### config.mk
export PLATFORM = asap7
export DESIGN_NAME = usb_stream_in_ep
export DESIGN_NICKNAME = d
export VERILOG_FILES = /design/src/rtl/usb_stream_in_ep.sv
export SDC_FILE = /design/constraint.sdc
export NUM_CORES = 1
export LEC_CHECK = 0
export ABC_AREA = 1
export CAP_MARGIN = 20
export CORE_AREA = 1 1 9 9.2
export CORNER = TC
export CTS_CLUSTER_SIZE = 25
export DETAILED_ROUTE_END_ITERATION = 8
export DIE_AREA = 0 0 10 10.2
export DONT_BUFFER_PORTS = 1
export PLACE_DENSITY = 0.67
export SLEW_MARGIN = 20
export SYNTH_ARGS = -nofsm -noshare
export SYNTH_HDL_FRONTEND = slang
export SYNTH_SLANG_ARGS = --single-unit
### constraint.sdc
# times in ps, capacitances in fF
create_clock -name clk -period 720 [get_ports clk]
set_input_delay 72 -clock clk [delete_from_list [all_inputs] [get_ports clk]]
set_output_delay 72 -clock clk [all_outputs]
set_load 2 [all_outputs]
### src/rtl/usb_stream_in_ep.sv
// rtl/usb_stream_in_ep.sv - streaming IN endpoint: packetises a byte stream onto the PE in_ep_* interface
module usb_stream_in_ep #(
    parameter int MAX_PACKET   = 64,
    parameter int CNT_W        = 7,
    parameter int FLUSH_CYCLES = 4800
) (
    input  logic       clk,
    input  logic       reset,
    input  logic [7:0] src_data,
    input  logic       src_valid,
    output logic       src_ready,
    input  logic       flush,
    input  logic       stall,
    output logic       in_ep_req,
    input  logic       in_ep_grant,
    input  logic       in_ep_data_free,
    output logic       in_ep_data_put,
    output logic [7:0] in_ep_data,
    output logic       in_ep_data_done,
    output logic       in_ep_stall,
    input  logic       in_ep_acked,
    output logic       busy
);

    localparam int IDLE_W = $clog2(FLUSH_CYCLES + 1);
    localparam logic [CNT_W-1:0]  MAX_CNT   = CNT_W'(MAX_PACKET);
    localparam logic [CNT_W-1:0]  LAST_CNT  = CNT_W'(MAX_PACKET - 1);
    localparam logic [IDLE_W-1:0] IDLE_LAST = IDLE_W'(FLUSH_CYCLES - 1);

    typedef enum logic [2:0] {
        S_IDLE,
        S_REQ,
        S_FILL,
        S_DONE,
        S_WAIT_ACK
    } state_t;

    state_t            state;
    logic [CNT_W-1:0]  cnt;
    logic [IDLE_W-1:0] idle_cnt;
    logic              flush_pend;
    logic              last_full;
    logic              zlp;
    logic              put;

    // A pending flush on a non-empty packet closes it before any further byte is taken.
    always_comb begin
        src_ready = 1'b0;
        if (state == S_FILL) begin
            src_ready = in_ep_grant && in_ep_data_free && (cnt < MAX_CNT) &&
                        !(flush_pend && (cnt != '0));
        end
        put            = src_valid && src_ready;
        in_ep_data_put = put;
        in_ep_data     = put ? src_data : 8'h00;
    end

    always_ff @(posedge clk) begin
        if (reset) begin
            state           <= S_IDLE;
            cnt             <= '0;
            idle_cnt        <= '0;
            flush_pend      <= 1'b0;
            last_full       <= 1'b0;
            zlp             <= 1'b0;
            in_ep_req       <= 1'b0;
            in_ep_data_done <= 1'b0;
            in_ep_stall     <= 1'b0;
            busy            <= 1'b0;
        end else begin
            in_ep_stall     <= stall;
            in_ep_data_done <= 1'b0;
            if (flush) begin
                flush_pend <= 1'b1;
            end

            case (state)
                S_IDLE: begin
                    if (!stall) begin
                        if (src_valid) begin
                            state     <= S_REQ;
                            in_ep_req <= 1'b1;
                            busy      <= 1'b1;
                            zlp       <= 1'b0;
                        end else if (flush_pend && last_full) begin
                            state     <= S_REQ;
                            in_ep_req <= 1'b1;
                            busy      <= 1'b1;
                            zlp       <= 1'b1;
                        end else if (flush_pend) begin
                            flush_pend <= flush;
                        end
                    end
                end

                S_REQ: begin
                    if (in_ep_grant) begin
                        idle_cnt <= '0;
                        if (zlp) begin
                            state           <= S_DONE;
                            in_ep_data_done <= 1'b1;
                        end else begin
                            state <= S_FILL;
                        end
                    end
                end

                // Idle timeout fires after FLUSH_CYCLES consecutive cycles without a put.
                S_FILL: begin
                    if (put) begin
                        cnt      <= cnt + 1'b1;
                        idle_cnt <= '0;
                        if (cnt == LAST_CNT) begin
                            state           <= S_DONE;
                            in_ep_data_done <= 1'b1;
                        end
                    end else if (cnt == '0) begin
                        if (flush_pend) begin
                            if (last_full) begin
                                state           <= S_DONE;
                                in_ep_data_done <= 1'b1;
                            end else begin
                                state      <= S_IDLE;
                                in_ep_req  <= 1'b0;
                                busy       <= 1'b0;
                                flush_pend <= flush;
                            end
                        end
                    end else if (cnt == MAX_CNT || flush_pend || idle_cnt == IDLE_LAST) begin
                        state           <= S_DONE;
                        in_ep_data_done <= 1'b1;
                    end else begin
                        idle_cnt <= idle_cnt + 1'b1;
                    end
                end

                // A full packet keeps a pending flush alive so that a ZLP follows it.
                S_DONE: begin
                    last_full  <= (cnt == MAX_CNT);
                    flush_pend <= flush || (flush_pend && (cnt == MAX_CNT));
                    cnt        <= '0;
                    idle_cnt   <= '0;
                    zlp        <= 1'b0;
                    in_ep_req  <= 1'b0;
                    state      <= S_WAIT_ACK;
                end

                S_WAIT_ACK: begin
                    if (in_ep_acked) begin
                        state <= S_IDLE;
                        busy  <= 1'b0;
                    end
                end

                default: begin
                    state     <= S_IDLE;
                    in_ep_req <= 1'b0;
                    busy      <= 1'b0;
                end
            endcase
        end
    end

endmodule

======== Yosys cells after proc, flatten, opt, wreduce, memory -nomap -nowiden ========
Index checks and enable logic that the tools add are counted.
operators by class
  multiplexer cells ....................... 54
  bitwise operators ....................... 2
  add/sub/neg operators ................... 2
  reduce and logical (&&, ||, !) cells .... 25
  equality and inequality tests ........... 21
  magnitude comparators ................... 1
operator list
  operator                 number
  $mux W13                 4
  $pmux W13 S3             1
  $mux W3                  10
  $mux W1                  29
  $pmux W3 S5              1
  $ne A2 B2 Y1 const B     7
  $pmux W7 S2              1
  $reduce_and A7 Y1        2
  $add A13 B1 Y13 const B  1
  $eq A13 B13 Y1 const B   1
  $ne A3 B3 Y1 const B     3
  $mux W8                  1
  $reduce_and A8 Y1        1
  $add A7 B1 Y7 const B    1
  $eq A7 B6 Y1 const B     1
  $eq A7 B7 Y1 const B     1
  $logic_and A1 B1 Y1      7
  $logic_not A7 Y1         1
  $lt A7 B7 Y1 const B     1
  $mux W7                  1
  $reduce_bool A7 Y1       1
  $eq A3 B2 Y1 const B     2
  $pmux W1 S3              2
  $ne A4 B2 Y1 const B     1
  other kinds (18)         24
word-level totals
  flip-flop bits (word level) ............. 30
  word-level logic and storage cells ...... 115

======== Logic depth before layout (Yosys ltp) ========
Gate-level depths: netlist (run 1).
  depth after elaboration ................. 8
  mapped depth ............................ 10
  mapped depth without buffers ............ 10

======== Worst setup path before layout (run 1) ========
No wires, ideal clock.
  kind .................................... register -> register
  start point ............................. reg cnt[0]
  end point ............................... reg cnt[3]
  required time ........................... 705.8 ps
  cell stages (with the launch flop) ...... 10
  path buffers ............................ 0
  data arrival time ....................... 306.2 ps
  setup slack ............................. 399.6 ps
  path through ............................ DFFHQNx1 -> NAND2x2 -> NOR2x2 -> AOI21x1 -> NOR2x2 -> NAND2x2 -> NAND2x2 -> NAND2x2 -> OA21x2 -> AND2x4
between the ends
  longest elaborated chain between the ends .. 8
RTL lines
  what                                                                  RTL line  source
  start, declared                                                       39        logic [CNT_W-1:0] cnt;
  start signal, assigned                                                111       cnt <= cnt + 1'b1;
  parallel branches: the longest is 3 deep, another holds $lt A7 B7 Y1  --
  $logic_and A1 B1 Y1 (*)                                               50        src_ready = in_ep_grant && in_ep_data_free && (cnt < MAX_CNT) &&
  $mux W1 (*)                                                           49        if (state == S_FILL) begin
  net src_ready                                                         11        output logic src_ready,
  $logic_and A1 B1 Y1 (*)                                               53        put = src_valid && src_ready;
  $ne A2 B2 Y1 (no source line) (*)                                     --
  $reduce_and A2 Y1 (no source line) (*)                                --
Mark *: on every way through the listed nets, which the timed path passes. The select of a mux whose other input is x is not followed.
A chain may end at the register's enable or synchronous reset.

======== Worst setup path in the final report (run 1) ========
  start point ............................. reg cnt[0]
  end point ............................... reg idle_cnt[1]
between the ends
  longest elaborated chain between the ends .. 8
RTL lines
  what                                                                       RTL line  source
  parallel branches: the longest is 3 deep, another holds $lt A7 B7 Y1       --
  $logic_and A1 B1 Y1 (*)                                                    50
  $mux W1 (*)                                                                49
  $logic_and A1 B1 Y1 (*)                                                    53
  net in_ep_data_put                                                         17        output logic in_ep_data_put,
  $ne A3 B3 Y1 (no source line) / $mux W13 (equally long branches)           --
  $reduce_and A4 Y1 (no source line) / $pmux W13 S3 (equally long branches)  --
  end signal, assigned                                                       133       idle_cnt <= idle_cnt + 1'b1;
  end, declared                                                              40        logic [IDLE_W-1:0] idle_cnt;
Mark *: on every way through the listed nets, which the timed path passes.

==> insert_results.sql, run 1 <==
INSERT INTO impl_metrics (metric_group, metric, value, unit) VALUES
('sta', 'timing_max_transition_violations_final', '0', ''),
('hold_path', 'hp-start', 'reset', ''),
('drt', 'm4_length', '48', 'um'),
('yosys', 'syn-mean-instance-area', '0.114', 'um^2'),
('global_route', 'first_global_vias', '2031', ''),
('final_layout', 'finished_layout_cell_area', '33.1', 'um^2'),
('critical_path', 'crit_path_start_kind', 'flop', ''),
('placement', 'place_area', '32.5', 'um^2'),
('final_layout', 'diodes', '0', ''),
('power_and_ir_drop', 'cellPowerDensity', '5310', 'nW/um^2'),
('cts', 'clkSlewWorstSetupHoldPaths', '30', 'ps'),
('run_status', 'outcome', 'complete, no violations', ''),
('floorplanning', 'initial_standard_cell_utilization_of_the_core', '0.484', ''),
('drt', 'routed-wl-m3', '260', 'um'),
('cts', 'post_cts_resize_count', '0', ''),
('floorplanning', 'fp-row-count', '30', ''),
('yosys', 'synth.yosys.seq_area_share', '0.281', ''),
('final_layout', 'syn_to_final_growth', '6.28', '%'),
('drt', 'dr_iter_0_viols', '4', ''),
('sta', 'hold-worst-slack', '11.1', 'ps'),
('placement', 'gp_weighted_congestion', '0.551', ''),
('floorplanning', 'floorplan_die_area', '102', 'um^2'),
('drt', 'vias_per_cell', '6.28', ''),
('sta', 'rsz_0062_raised_after_global_routing', 'no', ''),
('critical_path', 'crit_type', 'reg2reg', ''),
('floorplanning', 'design.core.area', '64.3', 'um^2'),
('sta', 'worst_clock_skew', '4.55', 'ps'),
('final_layout', 'nNetsFinal', '291', ''),
('critical_path', 'cp_data_required_time', '757', 'ps'),
('critical_path', 'cp.arrival', '417', 'ps'),
('drt', 'ant_nets', '0', ''),
('cts', 'clkSinkCount', '30', ''),
('drt', 'post-route-drc-count', '0', ''),
('run', 'cap_viol_max_count', '0', ''),
('sta', 'setup_slack', '340', 'ps'),
('critical_path', 'critical_path.cell_chain', 'NAND2x2 > NOR2x2 > AOI21x1 > NOR3x2 > NOR2x2 > AOI21x1 > INVx2 > NOR2x1 > NOR2x1', ''),
('sta', 'timing.fmax', '2630', 'MHz'),
('yosys', 'synthDistinctLibCells', '26', ''),
('critical_path', 'worst_path_largest_cell_delay', '79', 'ps'),
('global_route', 'globalRouteTotalUtil', '0.0703', ''),
('sta', 'final.min_clock_period', '380', 'ps'),
('hold_path', 'min_path_type', 'in2reg', ''),
('yosys', 'total_number_of_yosys_warnings', '1', ''),
('cts', 'postCtsSetupBuffers', '0', ''),
('cts', 'clk-insertion-delay-late', '51', 'ps'),
('sta', 'finalHoldViolations', '0', ''),
('global_route', 'grt_pass1_wl', '909', 'um'),
('floorplanning', 'die_width', '10', 'um'),
('placement', 'dpl.hpwl', '426', 'um'),
('global_route', 'grt_max_degree', '23', ''),
('critical_path', 'timing.critical_path.from', 'cnt[0]', ''),
('yosys', 'synthesized_netlist_net_count', '289', ''),
('sta', 'maxSlewHeadroom', '0.630', ''),
('drt', 'routed_wirelength', '542', 'um'),
('cts', 'cts_tree', 'built', ''),
('yosys', 'synth-main-ff-cell', 'DFFHQNx1', ''),
('cts', 'hold_buf_cts', '0', ''),
('placement', 'preCtsSetupSlack', '343', 'ps'),
('yosys', 'ys_async_sr_fraction', '0', ''),
('final_layout', 'post_route_cells_drive_above_1_share', '0.207', ''),
('sta', 'final_min_period_over_clock_period', '0.528', ''),
('cts', 'cts_inserted_buffers', '5', ''),
('cts', 'cts_htree_levels', '2', ''),
('sta', 'setup-violations-final', '0', ''),
('floorplanning', 'die_y', '10.2', 'um'),
('drt', 'detail_route.wirelength.m2', '217', 'um'),
('placement', 'portBuffers', '0', ''),
('cts', 'cts-root-to-sink-buffers', '2', ''),
('yosys', 'post_synthesis_cell_area', '31.1', 'um^2'),
('global_route', 'grt_overflow', '0', ''),
('sta', 'finalSetupTns', '0', 'ps'),
('drt', 'via_count', '2110', ''),
('yosys', 'netlist_instances', '273', ''),
('cts', 'root_buf_cell', 'BUFx2', ''),
('critical_path', 'worstSetupEndpointType', 'flop', ''),
('critical_path', 'critPathMaxFanout', '11', ''),
('power_and_ir_drop', 'cellLeakagePower', '28.5', 'nW'),
('floorplanning', 'num_io_pins', '30', ''),
('sta', 'worst_slew_pin_slew', '118', 'ps'),
('critical_path', 'slowest_cp_cell', 'DFFHQNx1', ''),
('drt', 'drt_first_pass_iters', '2', ''),
('power_and_ir_drop', 'power.ir.vdd_worst', '0.00120', 'V'),
('yosys', 'post_synthesis_sequential_element_count', '30', ''),
('drt', 'avgRoutedWirePerCell', '1.61', 'um'),
('critical_path', 'worstReg2RegStart', 'cnt[0]', '');
-- worst max-delay path: cells and delay by family (launching register included) --
kind	cells	cell delay, ps
buffers and inverters	1	54
DFF	1	79
and+or+nand+nor	6	150
AOI/OAI and AO/OA	2	78
-- worst paths after layout --
kind / slack [ps] / to / cells after the start
setup reg to reg: 340 / idle_cnt[1] / 9
setup / recovery: 340 / idle_cnt[1] / 9
hold reg to reg: 71 / in_ep_req / 3
hold / removal: 11 / idle_cnt[2] / 1
-- kinds of logic after synthesis --
kind of cell	share of synthesized area
AOI/OAI and AO/OA	0.200
xor gates and xnor gates	0.0361
buffers and inverters	0.0787
DFF	0.281
and+or+nand+nor	0.404
-- metal layers --
metal,global-route usage,up-vias,part of all wire
M1,-,873,-
M2,0.155,1143,0.40
M7,0,-,0
M4,0.0252,15,0.089
M3,0.140,79,0.48
M5,0.0193,0,0.028
M6,0,0,0
-- metrics by stage --
stage,power (mW),utilization,cells
global route,0.182,0.515,336
global placement,0.150,0.505,328
detailed placement,0.150,0.505,328
finish,0.176,0.515,336
CTS,0.176,0.515,336
floorplan,0.145,-,273
-- final cells by class --
type / instances / area, um^2
fill: 344 / 31.2
multi-input combinational: 192 / 19.9
sequential: 30 / 8.75
inverter: 46 / 2.07
tap: 60 / 1.75
clock buffer: 7 / 0.510
clock inverter: 1 / 0.0729
-- where the power goes --
part	switching (mW)	internal, mW	leakage (nW)	total [mW]
sequential	0.00591	0.0578	6.62	0.0638
combinational	0.0571	0.0275	21.4	0.0846
clock	0.0170	0.0103	0.554	0.0273
-- flip-flops by register name, indices dropped and copies added, names as in the netlist --
name             count
state                3
in_ep_req            1
busy                 1
zlp                  1
in_ep_stall          1
in_ep_data_done      1
cnt                  7
idle_cnt            13
last_full            1
flush_pend           1
-- cells in the final DEF, fill, tap and decap left out --
master / Yosys / final
INVx1: 42 / 42
AND2x4: 2 / 2
XOR2x2: 7 / 7
NOR3x2: 1 / 1
NAND3x1: 3 / 3
OR2x4: 1 / 1
NOR2x1: 30 / 30
OR3x1: 5 / 5
NOR2x2: 7 / 7
INVx3: 0 / 1
NAND2x2: 6 / 6
OR4x1: 2 / 2
DFFHQNx1: 30 / 30
OA211x2: 1 / 1
BUFx2: 4 / 7
INVx2: 4 / 4
AO22x1: 1 / 1
AOI21x1: 20 / 20
NAND2x1: 38 / 38
AND4x1: 3 / 3
OAI21x1: 7 / 7
OA21x2: 15 / 15
AO21x1: 15 / 15
AND3x1: 21 / 21
AND2x2: 5 / 5
NOR3x1: 2 / 2
-- synth_stat cells (4+ instances only) --
| library cell | n | area (um^2) |
|---|---|---|
| OA21x2 | 15 | 1.53 |
| INVx1 | 42 | 1.84 |
| AND2x2 | 5 | 0.437 |
| NOR2x1 | 30 | 2.62 |
| NAND2x1 | 38 | 3.32 |
| NAND2x2 | 6 | 0.875 |
| BUFx2 | 4 | 0.292 |
| AND3x1 | 21 | 1.84 |
| OR3x1 | 5 | 0.437 |
| NOR2x2 | 7 | 1.02 |
| AOI21x1 | 20 | 2.33 |
| DFFHQNx1 | 30 | 8.75 |
| INVx2 | 4 | 0.233 |
| XOR2x2 | 7 | 1.12 |
| AO21x1 | 15 | 1.31 |
| OAI21x1 | 7 | 0.816 |
Note: power is estimated with default switching activity, not from simulation.
==> inputs of run 2 (changes only) <==
- PLACE_DENSITY: 0.67 -> 0.69
- clock period: 720 -> 343 ps (I/O delays scaled with it)
==> run 2 against run 1 <==
  * Final cell count up 3.9%
  * Non-clock buffer count is 13 higher
  * Critical path depth unchanged
  * Critical endpoint is now cnt[3]
==> insert_results.sql, run 2 (synthesis results as in run 1) <==
INSERT INTO impl_metrics (metric_group, metric, value, unit) VALUES
('run', 'cap_viol_max_count', '0', ''),
('critical_path', 'slowest_cp_cell', 'DFFHQNx1', ''),
('placement', 'gp_weighted_congestion', '0.563', ''),
('critical_path', 'timing.reg2reg.worst_path_depth', '9', ''),
('critical_path', 'cp.arrival', '363', 'ps'),
('drt', 'post-route-drc-count', '0', ''),
('power_and_ir_drop', 'p_seq_frac', '0.335', ''),
('floorplanning', 'fp-row-count', '30', ''),
('sta', 'timing.fmax', '3090', 'MHz'),
('hold_path', 'hp-start', 'in_ep_grant', ''),
('critical_path', 'critPathMaxFanout', '7', ''),
('critical_path', 'critical_path.cell_chain', 'NAND2x2 > NOR2x2 > NAND2x2 > NOR2x2 > NAND2x2 > NAND2x2 > NAND2x2 > OA21x2 > AND2x4', ''),
('sta', 'worst_clock_skew', '4.38', 'ps'),
('power_and_ir_drop', 'fin_total_pwr', '395', 'uW'),
('critical_path', 'crit_type', 'reg2reg', ''),
('drt', 'avgRoutedWirePerCell', '1.60', 'um'),
('cts', 'clk-insertion-delay-late', '51', 'ps'),
('floorplanning', 'die_width', '10', 'um'),
('final_layout', 'registers.top_by_ff_count', 'idle_cnt', ''),
('floorplanning', 'floorplan_die_area', '102', 'um^2'),
('floorplanning', 'initial_standard_cell_utilization_of_the_core', '0.484', ''),
('final_layout', 'post_route_cells_drive_above_1_share', '0.242', ''),
('drt', 'dr_iter_0_viols', '19', ''),
('power_and_ir_drop', 'p_switching', '172', 'uW'),
('floorplanning', 'die_y', '10.2', 'um'),
('drt', 'via_count', '2173', ''),
('global_route', 'first_global_vias', '2065', ''),
('final_layout', 'reg.largest.list', 'idle_cnt x13, cnt x7, state x3', ''),
('critical_path', 'worst_path_largest_cell_delay', '72', 'ps'),
('run_status', 'outcome', 'complete, no violations', ''),
('cts', 'cts_inserted_buffers', '5', ''),
('cts', 'cts_tree', 'built', ''),
('sta', 'finalHoldViolations', '0', ''),
('sta', 'setup-violations-final', '0', ''),
('critical_path', 'worstSetupEndpointType', 'flop', ''),
('sta', 'final.min_clock_period', '323', 'ps'),
('power_and_ir_drop', 'cellPowerDensity', '11500', 'nW/um^2'),
('global_route', 'grtUsagem2', '0.153', ''),
('sta', 'timing_max_transition_violations_final', '0', ''),
('critical_path', 'crit_path_start_kind', 'flop', ''),
('cts', 'cts-root-to-sink-buffers', '2', ''),
('final_layout', 'number_of_flip_flops_under_the_largest_register_name', '13', ''),
('final_layout', 'leading_cell_type_in_the_layout_fill_and_taps_excluded', 'INVx1', ''),
('placement', 'portBuffers', '0', ''),
('sta', 'worst_slew_pin_slew', '117', 'ps'),
('hold_path', 'min_path_type', 'in2reg', ''),
('global_route', 'groute.layer.m4.usage', '0.0264', ''),
('critical_path', 'worstReg2RegStart', 'state[2]', ''),
('final_layout', 'nNetsFinal', '304', ''),
('drt', 'vias_per_cell', '6.23', ''),
('final_layout', 'finished_layout_cell_area', '34.3', 'um^2'),
('power_and_ir_drop', 'power.ir.vdd_worst', '0.00249', 'V'),
('placement', 'place_area', '33.0', 'um^2'),
('hold_path', 'worstHoldPathCells', '3', ''),
('sta', 'finalSetupTns', '0', 'ps'),
('drt', 'drt_first_pass_iters', '4', ''),
('cts', 'cts_htree_levels', '2', ''),
('cts', 'clkSinkCount', '30', ''),
('critical_path', 'timing.critical_path.from', 'state[2]', ''),
('global_route', 'grt_overflow', '0', ''),
('global_route', 'grt_max_degree', '21', ''),
('power_and_ir_drop', 'cellLeakagePower', '30.3', 'nW'),
('power_and_ir_drop', 'power.switching_fraction', '0.437', ''),
('final_layout', 'syn_to_final_growth', '10.2', '%'),
('floorplanning', 'design.core.area', '64.3', 'um^2'),
('critical_path', 'crit_path_frequent_cell', 'NAND2x2', ''),
('drt', 'ant_nets', '0', ''),
('final_layout', 'top_library_cells_by_usage_in_the_layout_fill_and_taps_aside', '42 x INVx1, 38 x NAND2x1, 30 x NOR2x1, 30 x DFFHQNx1, 21 x AND3x1', ''),
('power_and_ir_drop', 'clock_power_frac', '0.181', ''),
('sta', 'rsz_0062_raised_after_global_routing', 'no', ''),
('placement', 'dpl.hpwl', '425', 'um'),
('sta', 'final_min_period_over_clock_period', '0.942', ''),
('cts', 'root_buf_cell', 'BUFx2', ''),
('global_route', 'globalRouteTotalUtil', '0.0717', ''),
('global_route', 'grt_most_used_layer', 'M2', ''),
('cts', 'clkSlewWorstSetupHoldPaths', '29', 'ps'),
('floorplanning', 'num_io_pins', '30', ''),
('global_route', 'grtUsagem3', '0.149', ''),
('final_layout', 'diodes', '0', ''),
('critical_path', 'cp_data_required_time', '383', 'ps'),
('sta', 'maxSlewHeadroom', '0.634', ''),
('power_and_ir_drop', 'combinationalPowerShare', '0.484', ''),
('drt', 'routed_wirelength', '557', 'um'),
('power_and_ir_drop', 'internal-power', '222', 'uW'),
('global_route', 'grt_pass1_wl', '923', 'um');
## run 2: cell count changes in the layout (fill, tap and decap cells not counted), sizes merged
cell	before	now
BUF	7	21
INV	47	46
## run 2: per-layer routing
metal | part of all wire | routed length [um]
M7 | 0 | 0
M6 | 0 | 0
M5 | 0.018 | 10
M4 | 0.097 | 54
M3 | 0.49 | 274
M2 | 0.39 | 218
## run 2: what timing repair did
action | 4_1_cts | 5_1_grt
setup buffers | 0 | 0
hold buffers | 6 | 1
hold endpoints to repair | 20 | 1
resized for setup | 0 | 0
## run 2: power by group through the flow
stage | Clock (mW) | Combinational [mW] | Sequential, mW
4_1_cts | 0.0725 | 0.191 | 0.132
5_1_grt | 0.0755 | 0.200 | 0.133
3_5_place_dp | 0 | 0.187 | 0.137
3_3_place_gp | 0 | 0.187 | 0.137
2_1_floorplan | 0 | 0.166 | 0.137
6_report | 0.0716 | 0.191 | 0.132
## run 2: path summary, 6_finish.rpt
kind                                  end  slack (ps)
worst min register to register  in_ep_req          72
worst min-delay path             state[0]           3
worst max-delay path               cnt[3]          20
worst max register to register     cnt[3]          20
## run 2: final cells by class
cell class,instances,area (um^2)
well taps,60,1.75
flip-flops and latches,30,8.75
clock buffers,8,0.758
fillers,373,30.0
repair buffers,13,1.04
inverters,46,2.07
multi-input cells,192,19.9
## run 2: worst max-delay path: cells and delay by family, from the launching register on
family           cells  cell delay (ps)
AND/OR/NAND/NOR      8              208
AO/OA/AOI/OAI        1               29
flip-flops           1               72
## run 2: stage by stage
stage | std cells | worst slack, ps | utilization | hold WS [ps]
after floorplan | 273 | 22.6 | - | 39.6
after global placement | 334 | 30.0 | 0.514 | 32.1
after detailed placement | 334 | 25.1 | 0.514 | 32.4
after CTS | 348 | 21.0 | 0.532 | 1.07
after global routing | 349 | 8.65 | 0.533 | 0.461
final | 349 | 19.9 | 0.533 | 3.49
==> inputs of run 3 (changes only) <==
- CAP_MARGIN: 20 -> not set
- PLACE_DENSITY: 0.69 -> 0.67
- clock period: 343 -> 420 ps (I/O delays scaled with it)
==> run 3 against run 2 <==
  * Combinational power decreased by 21%
  * Sequential power is 17% lower
  * Worst setup slack better by 55 ps
  * Power is 22% lower
  * Final cell count is 2.3% lower
  * Via count shrank 1.7%
  * Flip-flop and latch count is the same
  * Clock power down 29%
  * Highest routed layer unchanged
==> insert_results.sql, run 3 (synthesis results as in run 1) <==
INSERT INTO impl_metrics (metric_group, metric, value, unit) VALUES
('floorplanning', 'die_y', '10.2', 'um'),
('floorplanning', 'initial_standard_cell_utilization_of_the_core', '0.484', ''),
('final_layout', 'diodes', '0', ''),
('drt', 'vias_per_cell', '6.26', ''),
('critical_path', 'worstReg2RegStart', 'cnt[0]', ''),
('critical_path', 'cp.arrival', '390', 'ps'),
('sta', 'rsz_0062_raised_after_global_routing', 'no', ''),
('sta', 'timing_max_transition_violations_final', '0', ''),
('final_layout', 'syn_to_final_growth', '7.64', '%'),
('critical_path', 'crit_type', 'reg2reg', ''),
('placement', 'dpl.hpwl', '408', 'um'),
('final_layout', 'top_library_cells_by_usage_in_the_layout_fill_and_taps_aside', '42 x INVx1, 38 x NAND2x1, 30 x NOR2x1, 30 x DFFHQNx1, 21 x AND3x1', ''),
('final_layout', 'registers.top_by_ff_count', 'idle_cnt', ''),
('critical_path', 'worst_path_largest_cell_delay', '79', 'ps'),
('sta', 'setup-violations-final', '0', ''),
('final_layout', 'reg.largest.list', 'idle_cnt x13, cnt x7, state x3', ''),
('cts', 'cts_tree', 'built', ''),
('run_status', 'outcome', 'complete, no violations', ''),
('floorplanning', 'floorplan_die_area', '102', 'um^2'),
('critical_path', 'timing.critical_path.from', 'cnt[0]', ''),
('drt', 'routed_wirelength', '542', 'um'),
('run', 'cap_viol_max_count', '0', ''),
('final_layout', 'leading_cell_type_in_the_layout_fill_and_taps_excluded', 'INVx1', ''),
('sta', 'worst_slew_pin_slew', '119', 'ps'),
('critical_path', 'timing.critical_path.buf_inv', '0', ''),
('floorplanning', 'fp-row-count', '30', ''),
('cts', 'clkSinkCount', '30', ''),
('power_and_ir_drop', 'cellPowerDensity', '9250', 'nW/um^2'),
('sta', 'finalHoldViolations', '0', ''),
('sta', 'setup_slack', '75.1', 'ps'),
('critical_path', 'timing.reg2reg.setup_slack', '75', 'ps'),
('sta', 'finalSetupTns', '0', 'ps'),
('global_route', 'grt_pass1_wl', '922', 'um'),
('critical_path', 'crit_path_frequent_cell', 'NAND2x2', ''),
('critical_path', 'crit_path_start_kind', 'flop', ''),
('final_layout', 'nNetsFinal', '296', ''),
('critical_path', 'critical_path.cell_chain', 'NAND2x2 > NOR2x2 > AOI21x1 > NOR2x2 > NAND2x2 > NAND2x2 > NAND2x2 > OA21x2 > AND2x4', ''),
('final_layout', 'number_of_flip_flops_under_the_largest_register_name', '13', ''),
('drt', 'drt_first_pass_iters', '2', ''),
('floorplanning', 'die_width', '10', 'um'),
('drt', 'avgRoutedWirePerCell', '1.59', 'um'),
('hold_path', 'hp-start', 'flush', ''),
('critical_path', 'slowest_cp_cell', 'DFFHQNx1', ''),
('sta', 'final_min_period_over_clock_period', '0.821', ''),
('placement', 'portBuffers', '0', ''),
('final_layout', 'post_route_cells_drive_above_1_share', '0.221', ''),
('sta', 'maxSlewHeadroom', '0.628', ''),
('cts', 'cts_htree_levels', '2', ''),
('critical_path', 'cp_data_required_time', '465', 'ps'),
('cts', 'hold_buf_cts', '3', ''),
('placement', 'preCtsSetupSlack', '76.6', 'ps'),
('critical_path', 'critPathMaxFanout', '10', ''),
('hold_path', 'min_path_type', 'in2reg', ''),
('sta', 'worst_clock_skew', '4.69', 'ps'),
('cts', 'postCtsSetupBuffers', '0', ''),
('power_and_ir_drop', 'cellLeakagePower', '29.0', 'nW'),
('cts', 'post_cts_resize_count', '0', ''),
('sta', 'timing.fmax', '2900', 'MHz'),
('drt', 'ant_nets', '0', ''),
('drt', 'dr_iter_0_viols', '22', ''),
('power_and_ir_drop', 'power.ir.vdd_worst', '0.00270', 'V'),
('drt', 'post-route-drc-count', '0', ''),
('global_route', 'grt_overflow', '0', ''),
('sta', 'final.min_clock_period', '345', 'ps'),
('floorplanning', 'num_io_pins', '30', ''),
('cts', 'cts-root-to-sink-buffers', '2', ''),
('floorplanning', 'design.core.area', '64.3', 'um^2'),
('cts', 'cts_inserted_buffers', '5', ''),
('cts', 'clk-insertion-delay-late', '52', 'ps'),
('placement', 'gp_weighted_congestion', '0.559', ''),
('cts', 'clkSlewWorstSetupHoldPaths', '33', 'ps'),
('global_route', 'grt_max_degree', '21', ''),
('global_route', 'globalRouteTotalUtil', '0.0723', ''),
('cts', 'root_buf_cell', 'BUFx2', ''),
('critical_path', 'worstSetupEndpointType', 'flop', ''),
('drt', 'via_count', '2136', ''),
('critical_path', 'worst_path_dominant_cell_family', 'simple AND/OR/NAND/NOR gates', ''),
('global_route', 'first_global_vias', '2005', '');
-- run 3: final cells by class --
cell class,instances,area [um^2]
well taps,60,1.75
multi-input cells,192,19.9
flip-flops and latches,30,8.75
repair buffers,5,0.379
fillers,368,30.8
clock inverters,2,0.146
inverters,46,2.07
clock buffers,6,0.481
-- run 3: path summary, 6_finish.rpt --
kind	endpoint	depth (start not counted)
max	cnt[3]	9
min	flush_pend	3
max reg2reg	cnt[3]	9
min reg2reg	in_ep_data_done	2
-- run 3: through the flow --
stage	cell area, um^2	util	hold WS (ps)	power (mW)	instances
final	33.5	0.521	6.06	0.310	341
after global routing	33.5	0.521	3.67	0.322	341
after floorplan	31.1	-	47.3	0.248	273
after detailed placement	32.6	0.507	40.5	0.261	329
after global placement	32.6	0.507	39.6	0.261	329
after CTS	33.4	0.520	2.08	0.311	340
-- run 3: tightest hold or removal path: stages --
cell and delay, ps:
INVx1 7, AO21x1 19, AOI21x1 8
-- run 3: report_power, final --
part / internal, mW / total, mW / switching, mW
clock network: 0.0184 / 0.0506 / 0.0322
registers: 0.0991 / 0.109 / 0.0102
logic: 0.0496 / 0.150 / 0.100
total: 0.167 / 0.310 / 0.143
-- run 3: metal layers --
layer / GRT usage / vias up / wire length [um]
M1: - / 883 / -
M6: 0 / 0 / 0
M2: 0.156 / 1142 / 214
M4: 0.0236 / 18 / 54
M3: 0.142 / 93 / 255
M7: 0 / - / 0
M5: 0.0300 / 0 / 18
